===== config.mk =====
export PLATFORM = ihp-sg13g2
export DESIGN_NAME = morse_key_decoder
export DESIGN_NICKNAME = d
export VERILOG_FILES = /design/src/rtl/morse_key_decoder.sv
export SDC_FILE = /design/constraint.sdc
export NUM_CORES = 1
export LEC_CHECK = 0
export BUFFER_PORTS_ARGS = -buffer_cell sg13g2_buf_2
export CAP_MARGIN = 20
export CORE_MARGIN = 30
export CORE_UTILIZATION = 43
export CTS_CLUSTER_SIZE = 4
export DETAILED_ROUTE_END_ITERATION = 6
export GPL_ROUTABILITY_DRIVEN = 0
export GPL_TIMING_DRIVEN = 0
export HOLD_SLACK_MARGIN = 0.15
export PLACE_DENSITY = 0.7
export RECOVER_POWER = 25
export SETUP_SLACK_MARGIN = 0.05
export SLEW_MARGIN = 25
export SYNTH_ARGS = -nofsm -noshare
export SYNTH_HDL_FRONTEND = slang
export SYNTH_SLANG_ARGS = --single-unit
export TNS_END_PERCENT = 10

===== constraint.sdc =====
create_clock -name clk -period 1.3 [get_ports clk]
set_input_delay 0.065 -clock clk [delete_from_list [all_inputs] [get_ports clk]]
set_output_delay 0.065 -clock clk [all_outputs]
set_load 0.005 [all_outputs]

===== src/rtl/morse_key_decoder.sv =====
// Player-side Morse key decoder: captures keyed pattern per unit tick and judges it against the target.
// Optional build macro MORSE_TIMEOUT_EN adds a no-press timeout in WAIT_KEY.
module morse_key_decoder #(
    parameter int GAP_UNITS     = 3,
    parameter int TIMEOUT_UNITS = 20
) (
    input  logic        clk,
    input  logic        reset,
    input  logic        tick,
    input  logic        arm,
    input  logic [12:0] target,
    input  logic        key_n,
    output logic [12:0] captured,
    output logic        busy,
    output logic        done,
    output logic        win,
    output logic        lose
);

    // state    | meaning
    // IDLE     | no attempt, outputs cleared
    // WAIT_KEY | armed, waiting for the first pressed tick
    // CAPTURE  | recording one key level per tick
    // DONE     | verdict held until next arm
    typedef enum logic [1:0] {
        IDLE     = 2'd0,
        WAIT_KEY = 2'd1,
        CAPTURE  = 2'd2,
        DONE     = 2'd3
    } state_t;

    localparam logic [2:0] GAP_LIM = 3'(GAP_UNITS);

    if (GAP_UNITS < 1 || GAP_UNITS > 7) begin : g_bad_gap
        $error("GAP_UNITS out of range 1..7");
    end
    if (TIMEOUT_UNITS < 1 || TIMEOUT_UNITS > 255) begin : g_bad_timeout
        $error("TIMEOUT_UNITS out of range 1..255");
    end

    state_t      state, state_next;
    logic [3:0]  idx, idx_next;
    logic [2:0]  gap, gap_next;
    logic [12:0] target_q, target_next;
    logic [12:0] captured_next;
    logic        win_next, lose_next, done_next;
    logic        key_meta, key_sync;
    logic        key;

    always_ff @(posedge clk) begin
        if (reset) begin
            key_meta <= 1'b1;
            key_sync <= 1'b1;
        end else begin
            key_meta <= key_n;
            key_sync <= key_meta;
        end
    end

    assign key = ~key_sync;

`ifdef MORSE_TIMEOUT_EN
    localparam logic [7:0] TMO_LIM = 8'(TIMEOUT_UNITS);
    logic [7:0] tmo_cnt, tmo_next;

    always_ff @(posedge clk) begin
        if (reset) tmo_cnt <= 8'd0;
        else       tmo_cnt <= tmo_next;
    end
`endif

    always_ff @(posedge clk) begin
        if (reset) begin
            state    <= IDLE;
            idx      <= 4'd1;
            gap      <= 3'd0;
            target_q <= 13'd0;
            captured <= 13'd0;
            win      <= 1'b0;
            lose     <= 1'b0;
            done     <= 1'b0;
        end else begin
            state    <= state_next;
            idx      <= idx_next;
            gap      <= gap_next;
            target_q <= target_next;
            captured <= captured_next;
            win      <= win_next;
            lose     <= lose_next;
            done     <= done_next;
        end
    end

    always_comb begin
        state_next    = state;
        idx_next      = idx;
        gap_next      = gap;
        target_next   = target_q;
        captured_next = captured;
        win_next      = win;
        lose_next     = lose;
        done_next     = 1'b0;
`ifdef MORSE_TIMEOUT_EN
        tmo_next      = tmo_cnt;
`endif

        // arm outranks tick everywhere, so a coincident tick is simply dropped
        if (arm) begin
            state_next    = WAIT_KEY;
            idx_next      = 4'd1;
            gap_next      = 3'd0;
            target_next   = target;
            captured_next = 13'd0;
            win_next      = 1'b0;
            lose_next     = 1'b0;
`ifdef MORSE_TIMEOUT_EN
            tmo_next      = 8'd0;
`endif
        end else if (tick) begin
            case (state)
                WAIT_KEY: begin
                    if (key) begin
                        captured_next[1] = 1'b1;
                        idx_next         = 4'd2;
                        gap_next         = 3'd0;
                        state_next       = CAPTURE;
                    end else begin
`ifdef MORSE_TIMEOUT_EN
                        tmo_next = tmo_cnt + 8'd1;
                        if (tmo_next == TMO_LIM) begin
                            captured_next = 13'd0;
                            win_next      = 1'b0;
                            lose_next     = 1'b1;
                            done_next     = 1'b1;
                            state_next    = DONE;
                        end
`endif
                    end
                end
                CAPTURE: begin
                    captured_next[idx] = key;
                    idx_next           = idx + 4'd1;
                    if (key)             gap_next = 3'd0;
                    else if (gap != 3'd7) gap_next = gap + 3'd1;
                    // bit 12 is the last slot; running out of room ends the letter
                    if (idx == 4'd12 || gap_next == GAP_LIM) begin
                        win_next   = (captured_next == target_q);
                        lose_next  = (captured_next != target_q);
                        done_next  = 1'b1;
                        state_next = DONE;
                    end
                end
                default: ;
            endcase
        end
    end

    assign busy = (state == WAIT_KEY) || (state == CAPTURE);

endmodule


## After elaboration in Yosys (flattened, before gate mapping)

Cells that the tools add are included.
Widths: inputs -> output; s select.

| word-level totals | value |
|---|---|
| register bits after elaboration | 40 |
| output and inout port bits | 17 |
| word-level logic and storage cells | 63 |

| cells by class | value |
|---|---|
| add/subtract/negate cells | 2 |
| magnitude comparators | 2 |
| eq/ne operators | 11 |
| muxes and demuxes | 20 |
| bitwise operators | 3 |
| reductions and logical operators | 13 |

Operator list:

| operator | count |
|---|---|
| $mux 3 | 6 |
| $bwmux 13 | 1 |
| $eq 13x13->1 | 1 |
| $ne 13x13->1 | 1 |
| $ne 3x3->1 const B | 3 |
| $pmux 4 s2 | 1 |
| $reduce_and 4->1 | 2 |
| $pmux 3 s2 | 1 |
| $reduce_and 3->1 | 2 |
| $lt 4x5->1 const B | 1 |
| $mux 1 | 5 |
| $add 4x1->4 const B | 1 |
| $demux 1 s4 | 1 |
| $eq 4x4->1 const B | 1 |
| $ge 4x1->1 const B | 1 |
| $mux 2 | 2 |
| $mux 4 | 1 |
| $ne 2x2->1 const B | 2 |
| $pmux 2 s2 | 1 |
| $reduce_bool 2->1 | 2 |
| $reduce_or 4->1 | 1 |
| $add 3x1->3 const B | 1 |
| $eq 3x2->1 const B | 1 |
| $not 1->1 | 3 |
| other kinds (8) | 9 |

## Depth between registers and ports, before layout

Gate-level depths: netlist of run 1.

| depth | value |
|---|---|
| depth after elaboration | 12 |
| gate-level depth with buffers | 9 |
| mapped depth without buffers | 7 |

## Worst setup path after synthesis of run 1

Ideal clock, no wire load.

| timing | value |
|---|---|
| kind | reg-to-reg |
| from | register idx[2] |
| to | register lose |
| data arrival time | 1135 ps |
| data required time | 1181 ps |
| setup slack | 46 ps |
| cell stages (with the launch flop) | 9 |
| buffers on the path | 1 |
| cells stage by stage | dfrbpq_1 -> buf_8 -> nor2b_2 -> a21oi_2 -> o21ai_1 -> nand4_1 -> nor4_1 -> nand4_1 -> nor2b_1 |

| on the way | value |
|---|---|
| word-level cells in the longest chain between the ends | 6 |

Ends and longest elaborated chain:

| element | line | source |
|---|---|---|
| start: declaration | 42 | `logic [3:0] idx, idx_next;` |
| start signal: assignment | 84 | `idx <= idx_next;` |
| $lt 4x5->1 (not written as such) or $ge 4x1->1 (tied branches) | 141 | `captured_next[idx] = key;` |
| $logic_and 1x1->1 (not written as such) | 141 |  |
| $mux 1 (not written as such) | 141 |  |
| $demux 1 s4 | 141 |  |
| $bwmux 13 | 141 |  |
| $ne 13x13->1 | 148 | `lose_next = (captured_next != target_q);` |
| end signal: assignment | 89 | `lose <= lose_next;` |
| end: declaration | 17 | `output logic lose` |

Parallel ways exist; a longest one is shown, timed or not.
A chain may end at the register's enable or synchronous reset.

## Final worst setup path of run 1

| timing | value |
|---|---|
| from | register idx[1] |
| to | register win |

| on the way | value |
|---|---|
| word-level cells in the longest chain between the ends | 6 |

Ends and longest elaborated chain:

| element | line | source |
|---|---|---|
| $lt 4x5->1 (not written as such) or $ge 4x1->1 (tied branches) | 141 |  |
| $logic_and 1x1->1 (not written as such) | 141 |  |
| $mux 1 (not written as such) | 141 |  |
| $demux 1 s4 | 141 |  |
| $bwmux 13 | 141 |  |
| $eq 13x13->1 | 147 | `win_next = (captured_next == target_q);` |
| end signal: assignment | 88 | `win <= win_next;` |
| end: declaration | 16 | `output logic win,` |

Parallel ways exist; a longest one is shown, timed or not.

==> results of run 1 <==
## synthesized netlist by cell type, types with 6 or more instances
library cell and number:
nand3_1 7, nor2_1 19, buf_1 11, nand2_1 46
nand4_1 12, nand2b_1 15, nor3_1 8, inv_1 13
dfrbpq_1 40, o21ai_1 29, a21oi_1 48, nor2b_1 6
## per-stage QoR
stage / setup TNS [ns] / utilization, % / instances / setup WS [ns]
6_report: -0.548 / 61.7 / 452 / -0.281
5_1_grt: -0.710 / 61.7 / 452 / -0.367
4_1_cts: -0.393 / 60.2 / 447 / -0.199
3_5_place_dp: -1.12 / 51.8 / 392 / -0.473
3_3_place_gp: -0.492 / 50.5 / 375 / -0.246
2_1_floorplan: 0 / - / 342 / 0.0514
## final cells by class
type | count | area, um^2 | area share (%)
Inverter | 13 | 72.6 | 1.19
Sequential cell | 40 | 1970 | 32.3
Buffer | 20 | 243 | 4.00
Multi-Input combinational cell | 229 | 2180 | 35.9
Tie cell | 40 | 290 | 4.77
Timing Repair Buffer | 94 | 1140 | 18.8
Clock buffer | 16 | 181 | 2.98
## critical path: cells and delay by family (launching register included)
family / cells / cell delay (ns)
buffers and inverters: 4 / 0.31
AND/OR/NAND/NOR: 4 / 0.64
AO/OA/AOI/OAI: 3 / 0.32
flip-flops: 1 / 0.20
## kinds of logic (layout without fill, tap and decap cells)
kind of cell	Yosys count	count (layout)	synth area share, %
other	1	40	0.166
AND/OR/NAND/NOR	138	138	27.7
flip-flops	40	40	44.7
AO/OA/AOI/OAI	86	86	18.6
buffers and inverters	33	143	6.87
XOR/XNOR	2	2	0.662
multiplexers	3	3	1.24
## routing by layer
| metal | up-vias | global-route usage (%) |
|---|---|---|
| Metal5 | - | 0 |
| Metal4 | 4 | 0.121 |
| Metal3 | 136 | 8.98 |
| Metal2 | 1195 | 15.5 |
| Metal1 | 1335 | - |
## flip-flops by register name, summed over array words and instances (netlist names)
register,flops
state,2
key_sync,1
idx,4
key_meta,1
target_q,13
lose,1
gap,3
win,1
captured,13
done,1
## placed cells by master, fill, tap and decap left out, types with 7 or more instances in the layout
| cell | synthesis | routed |
|---|---|---|
| o21ai_1 | 29 | 29 |
| buf_2 | 3 | 40 |
| nand3_1 | 7 | 7 |
| dlygate4sd3_1 | 0 | 21 |
| inv_1 | 13 | 12 |
| nand2_1 | 46 | 42 |
| buf_8 | 4 | 9 |
| nand4_1 | 12 | 12 |
| nand2b_1 | 15 | 15 |
| tiehi | 1 | 40 |
| buf_4 | 2 | 12 |
| dfrbpq_1 | 40 | 37 |
| buf_1 | 11 | 43 |
| a21oi_1 | 48 | 45 |
| nor2_1 | 19 | 19 |
## worst paths after layout
check | depth (start not counted) | end
worst max-delay path | 11 | win
worst min-delay path | 3 | key_sync
worst max register to register | 11 | win
worst min register to register | 1 | key_sync
## timing repair
item | 4_1_cts | 5_1_grt
endpoints found under the hold margin | 16 | 0
setup buffers | 16 | 5
pin swaps | 7 | 7
endpoints found under the setup margin | 13 | 15
resized for setup | 30 | 18
hold buffers | 23 | 0
## report_power, final
part           internal [W]  switching [W]
Combinational     0.0000894      0.0000857
Clock              0.000314       0.000303
Sequential          0.00168      0.0000167
Total               0.00208       0.000406
==> impl_metrics.json, run 1 <==
{
  "path_class": "reg2reg",
  "fin_skew_ns": 0.00887,
  "drcViolationCount": 0,
  "fmax_mhz": 633,
  "syn_inst": 303,
  "synth_area_mm2": 0.00438,
  "drv_slew": 0,
  "fillers": 520,
  "overflow": 0,
  "fin_ws_ns": -0.281,
  "synth-seq-area-share_pct": 44.7,
  "drive_gt1_share_pct": 19.5,
  "synth_cell_types": 32,
  "grt_pass1_vias": 2570,
  "cp.required_ns": 1.40,
  "relSlewSlack_pct": 90.0,
  "worstHoldStart": "reset",
  "max_stage_delay_ns": 0.21,
  "wl_per_cell_um": 25.0,
  "worstSetupEndpointType": "register",
  "arrival_ns": 1.68,
  "synth-seq-cells": 40,
  "violations": "setup timing",
  "rows": 26,
  "wl_metal3_um": 4770,
  "htree_levels": 3,
  "start_util_pct": 44.5,
  "port_buffers": 33,
  "cts_root_buf": "buf_4",
  "num_tap_cells": 0,
  "wl_metal2_um": 5560,
  "rsz0062_at_grt": "yes",
  "ir_drop_uv": 5520,
  "finalCriticalPeriod_ns": 1.58,
  "syn_area_per_cell_um2": 14.5,
  "cp_cell_sequence": "buf_8 > buf_16 > and2_2 > buf_1 > buf_1 > a21oi_2 > o21ai_1 > nand4_1 > nor4_2 > nand4_1 > a21oi_1",
  "dp.final_hpwl_um": 8030,
  "crit_fanout": 6,
  "period_share_pct": 122,
  "hp-class": "in2reg",
  "drv_fanout": 0,
  "power.total_w": 0.00249,
  "dieWidth_um": 161,
  "grt_max_degree": 9,
  "clk_path_buf_depth": 2,
  "die_area_mm2": 0.0259,
  "grt_pass1_wl_um": 17300,
  "grt_usage_pct": 5.96,
  "ios": 35,
  "nets": 465,
  "ys.flop_type": "dfrbpq_1",
  "hold_viol": 0,
  "first_pass_iters": 4,
  "antenna_found_initial": 0,
  "cts_tree": "done",
  "cts_buffers": 9,
  "whs_ns": 0.197,
  "yosys-top-cells-area": "dfrbpq_1 45%, a21oi_1 9.9%, nand2_1 7.6%, o21ai_1 6.0%, nor2_1 3.1%",
  "powerDensity_mw_per_mm2": 409,
  "core_mm2": 0.00986,
  "clk_latency_ns": 0.24,
  "wl_metal4_um": 965,
  "slowest_stage": "nand4_1",
  "drtAntennaViolNets": 0,
  "clk_pin_slew_ns": 0.04,
  "reg2reg_from": "idx[1]",
  "drv_cap": 0,
  "wl_um": 11300,
  "place_area_mm2": 0.00510,
  "tightest_slew_ns": 0.251,
  "dr.first_iter.drc_count": 157,
  "p_leak_nw": 276,
  "cts_num_sinks": 40,
  "startpoint": "idx[1]",
  "netlist.area_leader.share_pct": 44.7,
  "yosys.area.top_type": "dfrbpq_1",
  "yosysWarnings": 1,
  "outcome": "finished with violations",
  "cp-start-kind": "register",
  "final-setup-viol-count": 2,
  "drt-vias-per-instance": 5.91,
  "highest_layer": "Metal5",
  "antennaDiodeCount": 0,
  "reg2reg_setup_slack_ns": -0.28,
  "vias": 2670,
  "fp.dieH_um": 161,
  "stdcell_area_mm2": 0.00608,
  "area_growth_pct": 38.7
}
Note: power is estimated with default switching activity, not from simulation.
==> inputs of run 2 (changes only) <==
- CTS_BUF_LIST: unset -> sg13g2_buf_8
==> run 2 against run 1 <==
  * The run still ends with setup timing unresolved
  * Non-clock buffer count fell by 11
  * Critical path depth fell by 1
  * Global-route usage fell by 0.12 points
  * Via count fell by 1.5%
  * Sequential share of layout area rose by 0.96 points
  * Count of clock-buffer cells in the layout fell by 7
  * Clock power rose by 40%
  * Maximum frequency rose by 2.8%
  * Wire length fell by 3.1%
==> impl_metrics.json, run 2 (synthesis results as in run 1) <==
{
  "htree_levels": 3,
  "dp.final_hpwl_um": 8030,
  "power.total_w": 0.00273,
  "relSlewSlack_pct": 89.7,
  "cts_root_buf": "buf_8",
  "num_tap_cells": 0,
  "nets": 454,
  "worstSetupEndpointType": "register",
  "finalCriticalPeriod_ns": 1.54,
  "ios": 35,
  "fin_skew_ns": 0.00234,
  "outcome": "finished with violations",
  "wl_metal4_um": 953,
  "reg_top3": "captured (13), target_q (13), idx (4)",
  "place_area_mm2": 0.00510,
  "wl_um": 11000,
  "grt_usage_pct": 5.84,
  "rows": 26,
  "port_buffers": 33,
  "wl_metal2_um": 5330,
  "cp.required_ns": 1.36,
  "antenna_found_initial": 0,
  "core_mm2": 0.00986,
  "hold_viol": 0,
  "overflow": 0,
  "powerDensity_mw_per_mm2": 463,
  "drive_gt1_share_pct": 17.9,
  "drtAntennaViolNets": 0,
  "ir_drop_uv": 8460,
  "path_class": "reg2reg",
  "final-setup-viol-count": 2,
  "stdcell_area_mm2": 0.00591,
  "grt_pass1_wl_um": 16900,
  "area_growth_pct": 34.7,
  "clk_latency_ns": 0.17,
  "crit_fanout": 8,
  "cts_num_sinks": 40,
  "clk_pin_slew_ns": 0.03,
  "drv_cap": 0,
  "tns_ns": -0.474,
  "whs_ns": 0.177,
  "grt_max_degree": 9,
  "arrival_ns": 1.59,
  "cp-start-kind": "register",
  "hp-class": "in2reg",
  "final_common_cell": "a21oi_1",
  "drcViolationCount": 0,
  "cts_buffers": 9,
  "start_util_pct": 44.5,
  "first_pass_iters": 5,
  "fin_ws_ns": -0.238,
  "drv_slew": 0,
  "die_area_mm2": 0.0259,
  "p_leak_nw": 285,
  "fp.dieH_um": 161,
  "layout_common_cells": "46 x a21oi_1, 43 x nand2_1, 40 x tiehi, 38 x buf_2",
  "clk_path_buf_depth": 2,
  "fillers": 531,
  "fmax_mhz": 650,
  "rsz0062_at_grt": "yes",
  "tightest_slew_ns": 0.258,
  "violations": "setup timing",
  "period_share_pct": 118,
  "wl_metal3_um": 4620,
  "drt-vias-per-instance": 5.97,
  "wl_per_cell_um": 24.9,
  "grt_pass1_vias": 2532,
  "cts_tree": "done",
  "vias": 2631,
  "dieWidth_um": 161,
  "drv_fanout": 0,
  "antennaDiodeCount": 0,
  "dr.first_iter.drc_count": 139,
  "dpl_worst_slack_ns": -0.473
}
[run 2: critical path, cell delays in order, from the launching register on]
cell      delay, ns
dfrbpq_2       0.19
buf_8          0.07
buf_8          0.08
nor2b_2        0.13
buf_2          0.11
a21oi_2        0.07
o21ai_1        0.09
nand4_1        0.16
nor4_2         0.18
nand4_1        0.21
nor2b_1        0.12
[run 2: path summary, 6_finish.rpt]
path              startpoint       end  slack, ns  cells after the start
setup / recovery      idx[2]      lose      -0.24                     10
hold / removal          tick  state[1]       0.18                      3
setup reg to reg      idx[2]      lose      -0.24                     10
hold reg to reg     key_meta  key_sync       0.28                      1
[run 2: metal layers]
metal	track usage, %	up-vias	part of all wire (%)
Metal3	8.63	160	42
Metal2	15.3	1153	49
Metal4	0.260	9	8.7
Metal5	0	-	0.67
Metal1	-	1309	-
[run 2: repair_timing]
item | in CTS | in global routing
hold endpoints to repair | 14 | 0
resized for setup | 30 | 6
setup endpoints to repair | 13 | 13
setup buffers | 16 | 0
hold buffers | 17 | 0
pin swaps | 9 | 2
gates cloned | 0 | 0
[run 2: where the power goes]
group          total, W  switching (W)  internal, W
Sequential      0.00170      0.0000181      0.00169
Clock          0.000865       0.000340     0.000524
Combinational  0.000163      0.0000825    0.0000804
[run 2: layout make-up]
| cell class | instances | area, um^2 | share of cell area (%) |
|---|---|---|---|
| Buffer | 20 | 243 | 4.12 |
| Clock buffer | 9 | 212 | 3.59 |
| Clock inverter | 7 | 38.1 | 0.645 |
| Inverter | 13 | 72.6 | 1.23 |
| Multi-Input combinational cell | 229 | 2160 | 36.6 |
| Sequential cell | 40 | 1970 | 33.3 |
| Tie cell | 40 | 290 | 4.92 |
| Timing Repair Buffer | 83 | 924 | 15.6 |
[run 2: per-stage QoR]
step	utilization (%)	instances
CTS	59.9	441
finish	59.9	441
global placement	50.5	375
detailed placement	51.8	392
floorplan	-	342
global route	59.9	441
==> inputs of run 3 (changes only) <==
- CORE_UTILIZATION: 43 -> 34
- PLACE_DENSITY: 0.7 -> 0.58
- SETUP_SLACK_MARGIN: 0.05 -> unset
==> run 3 against run 2 <==
  * The run still ends with setup timing unresolved
  * Design area is 2.2% higher
  * Via count shrank 0.42%
  * Sequential cell count is the same
  * Clock power decreased by 3.2%
  * Wire length is 3.9% higher
  * Worst setup slack better by 0.0027 ns
  * Power down 1.0%
  * First-iteration DRC count increased by 40%
  * Maximum frequency rose by 0.18%
  * Final cell count up 1.1%
  * Largest cell class unchanged
==> impl_metrics.json, run 3 (synthesis results as in run 1) <==
{
  "drt-vias-per-instance": 5.87,
  "fmax_mhz": 651,
  "nets": 466,
  "vias": 2620,
  "period_share_pct": 118,
  "start_util_pct": 35.3,
  "clk_path_buf_depth": 2,
  "grt_pass1_wl_um": 17300,
  "outcome": "finished with violations",
  "drv_slew": 0,
  "htree_levels": 3,
  "cts_buffers": 9,
  "relSlewSlack_pct": 88.9,
  "crit_fanout": 3,
  "dpl_worst_slack_ns": -0.534,
  "dieWidth_um": 174,
  "antenna_found_initial": 0,
  "rows": 29,
  "overflow": 0,
  "hold_viol": 0,
  "cp.required_ns": 1.36,
  "regArea_mm2": 0.00197,
  "finalCriticalPeriod_ns": 1.54,
  "area_growth_pct": 37.7,
  "final_util_pct": 48.6,
  "fp.dieH_um": 174,
  "drtAntennaViolNets": 0,
  "rsz0062_at_grt": "yes",
  "multi_input_area_mm2": 0.00218,
  "violations": "setup timing",
  "drv_fanout": 0,
  "p_leak_nw": 433,
  "tightest_slew_ns": 0.279,
  "first_pass_iters": 4,
  "port_buffers": 33,
  "grt_max_degree": 9,
  "wl_per_cell_um": 25.6,
  "dr.first_iter.drc_count": 194,
  "wl_metal4_um": 651,
  "powerDensity_mw_per_mm2": 448,
  "grt_usage_pct": 5.08,
  "antennaDiodeCount": 0,
  "num_tap_cells": 0,
  "arrival_ns": 1.59,
  "final-setup-viol-count": 2,
  "drive_gt1_share_pct": 19.3,
  "cts_root_buf": "buf_8",
  "ios": 35,
  "place_area_mm2": 0.00509,
  "worstSetupEndpointType": "register",
  "path_class": "reg2reg",
  "clk_pin_slew_ns": 0.03,
  "dp.final_hpwl_um": 8180,
  "drv_cap": 0,
  "cp-start-kind": "register",
  "cts_num_sinks": 40,
  "wl_metal3_um": 5040,
  "reg_top3": "captured (13), target_q (13), idx (4)",
  "stdcell_area_mm2": 0.00604,
  "fin_skew_ns": 0.00413,
  "grt_pass1_vias": 2575,
  "clk_latency_ns": 0.17,
  "ir_drop_uv": 12200,
  "fin_ws_ns": -0.236,
  "wl_metal2_um": 5690,
  "die_area_mm2": 0.0301,
  "cts_tree": "done",
  "fillers": 753,
  "core_mm2": 0.0124,
  "hp-class": "in2reg",
  "drcViolationCount": 0,
  "layout_common_cells": "45 x buf_1, 45 x a21oi_1, 43 x nand2_1, 40 x buf_2, 40 x tiehi",
  "power.total_w": 0.00271,
  "whs_ns": 0.159,
  "wl_um": 11400
}
-- run 3: cell types whose count changed in the layout (fill, tap and decap cells not counted), sizes merged --
cell | previous run | this run
inv | 20 | 13
buf | 95 | 107
-- run 3: final timing paths --
check	from	endpoint	slack, ns	cells past startpoint
max	idx[2]	lose	-0.24	10
min	tick	state[1]	0.16	3
max reg2reg	idx[2]	lose	-0.24	10
min reg2reg	key_meta	key_sync	0.28	1
-- run 3: final cells by class --
| class | count | area share [%] |
|---|---|---|
| Tie cell | 40 | 4.81 |
| Clock buffer | 9 | 3.52 |
| Timing Repair Buffer | 95 | 17.7 |
| Inverter | 13 | 1.20 |
| Buffer | 20 | 4.03 |
| Multi-Input combinational cell | 229 | 36.2 |
| Sequential cell | 40 | 32.6 |
-- run 3: worst max-delay path, cell delays in order, from the launching register on --
cell      delay (ns)
dfrbpq_2        0.19
buf_8           0.08
buf_16          0.06
nor2b_2         0.10
buf_2           0.10
a21oi_2         0.07
o21ai_1         0.11
nand4_1         0.18
nor4_2          0.18
nand4_1         0.21
nor2b_1         0.12
-- run 3: what timing repair did --
| item | in CTS | in global routing |
|---|---|---|
| endpoints found under the setup margin | 10 | 12 |
| hold endpoints to repair | 14 | 0 |
| hold buffers | 17 | 0 |
| setup buffers | 26 | 3 |
| gates resized for setup | 39 | 4 |
| pin swaps | 13 | 5 |
-- run 3: per-layer routing --
metal | part of all wire, % | track usage (%) | vias to the layer above
Metal1 | - | - | 1337
Metal2 | 50 | 12.4 | 1176
Metal3 | 44 | 8.20 | 103
Metal4 | 5.7 | 0.218 | 4
Metal5 | 0.26 | 0 | -
-- run 3: where the power goes --
group          internal [W]  total (W)  switching, W
registers           0.00169    0.00170     0.0000171
logic             0.0000812   0.000164     0.0000831
clock network      0.000508   0.000837      0.000329
total               0.00228    0.00271      0.000429
-- run 3: through the flow --
stage	std cells	TNS (ns)
2_1_floorplan	342	0
3_3_place_gp	375	-0.495
3_5_place_dp	392	-1.48
4_1_cts	444	-0.313
5_1_grt	446	-0.565
6_report	446	-0.466
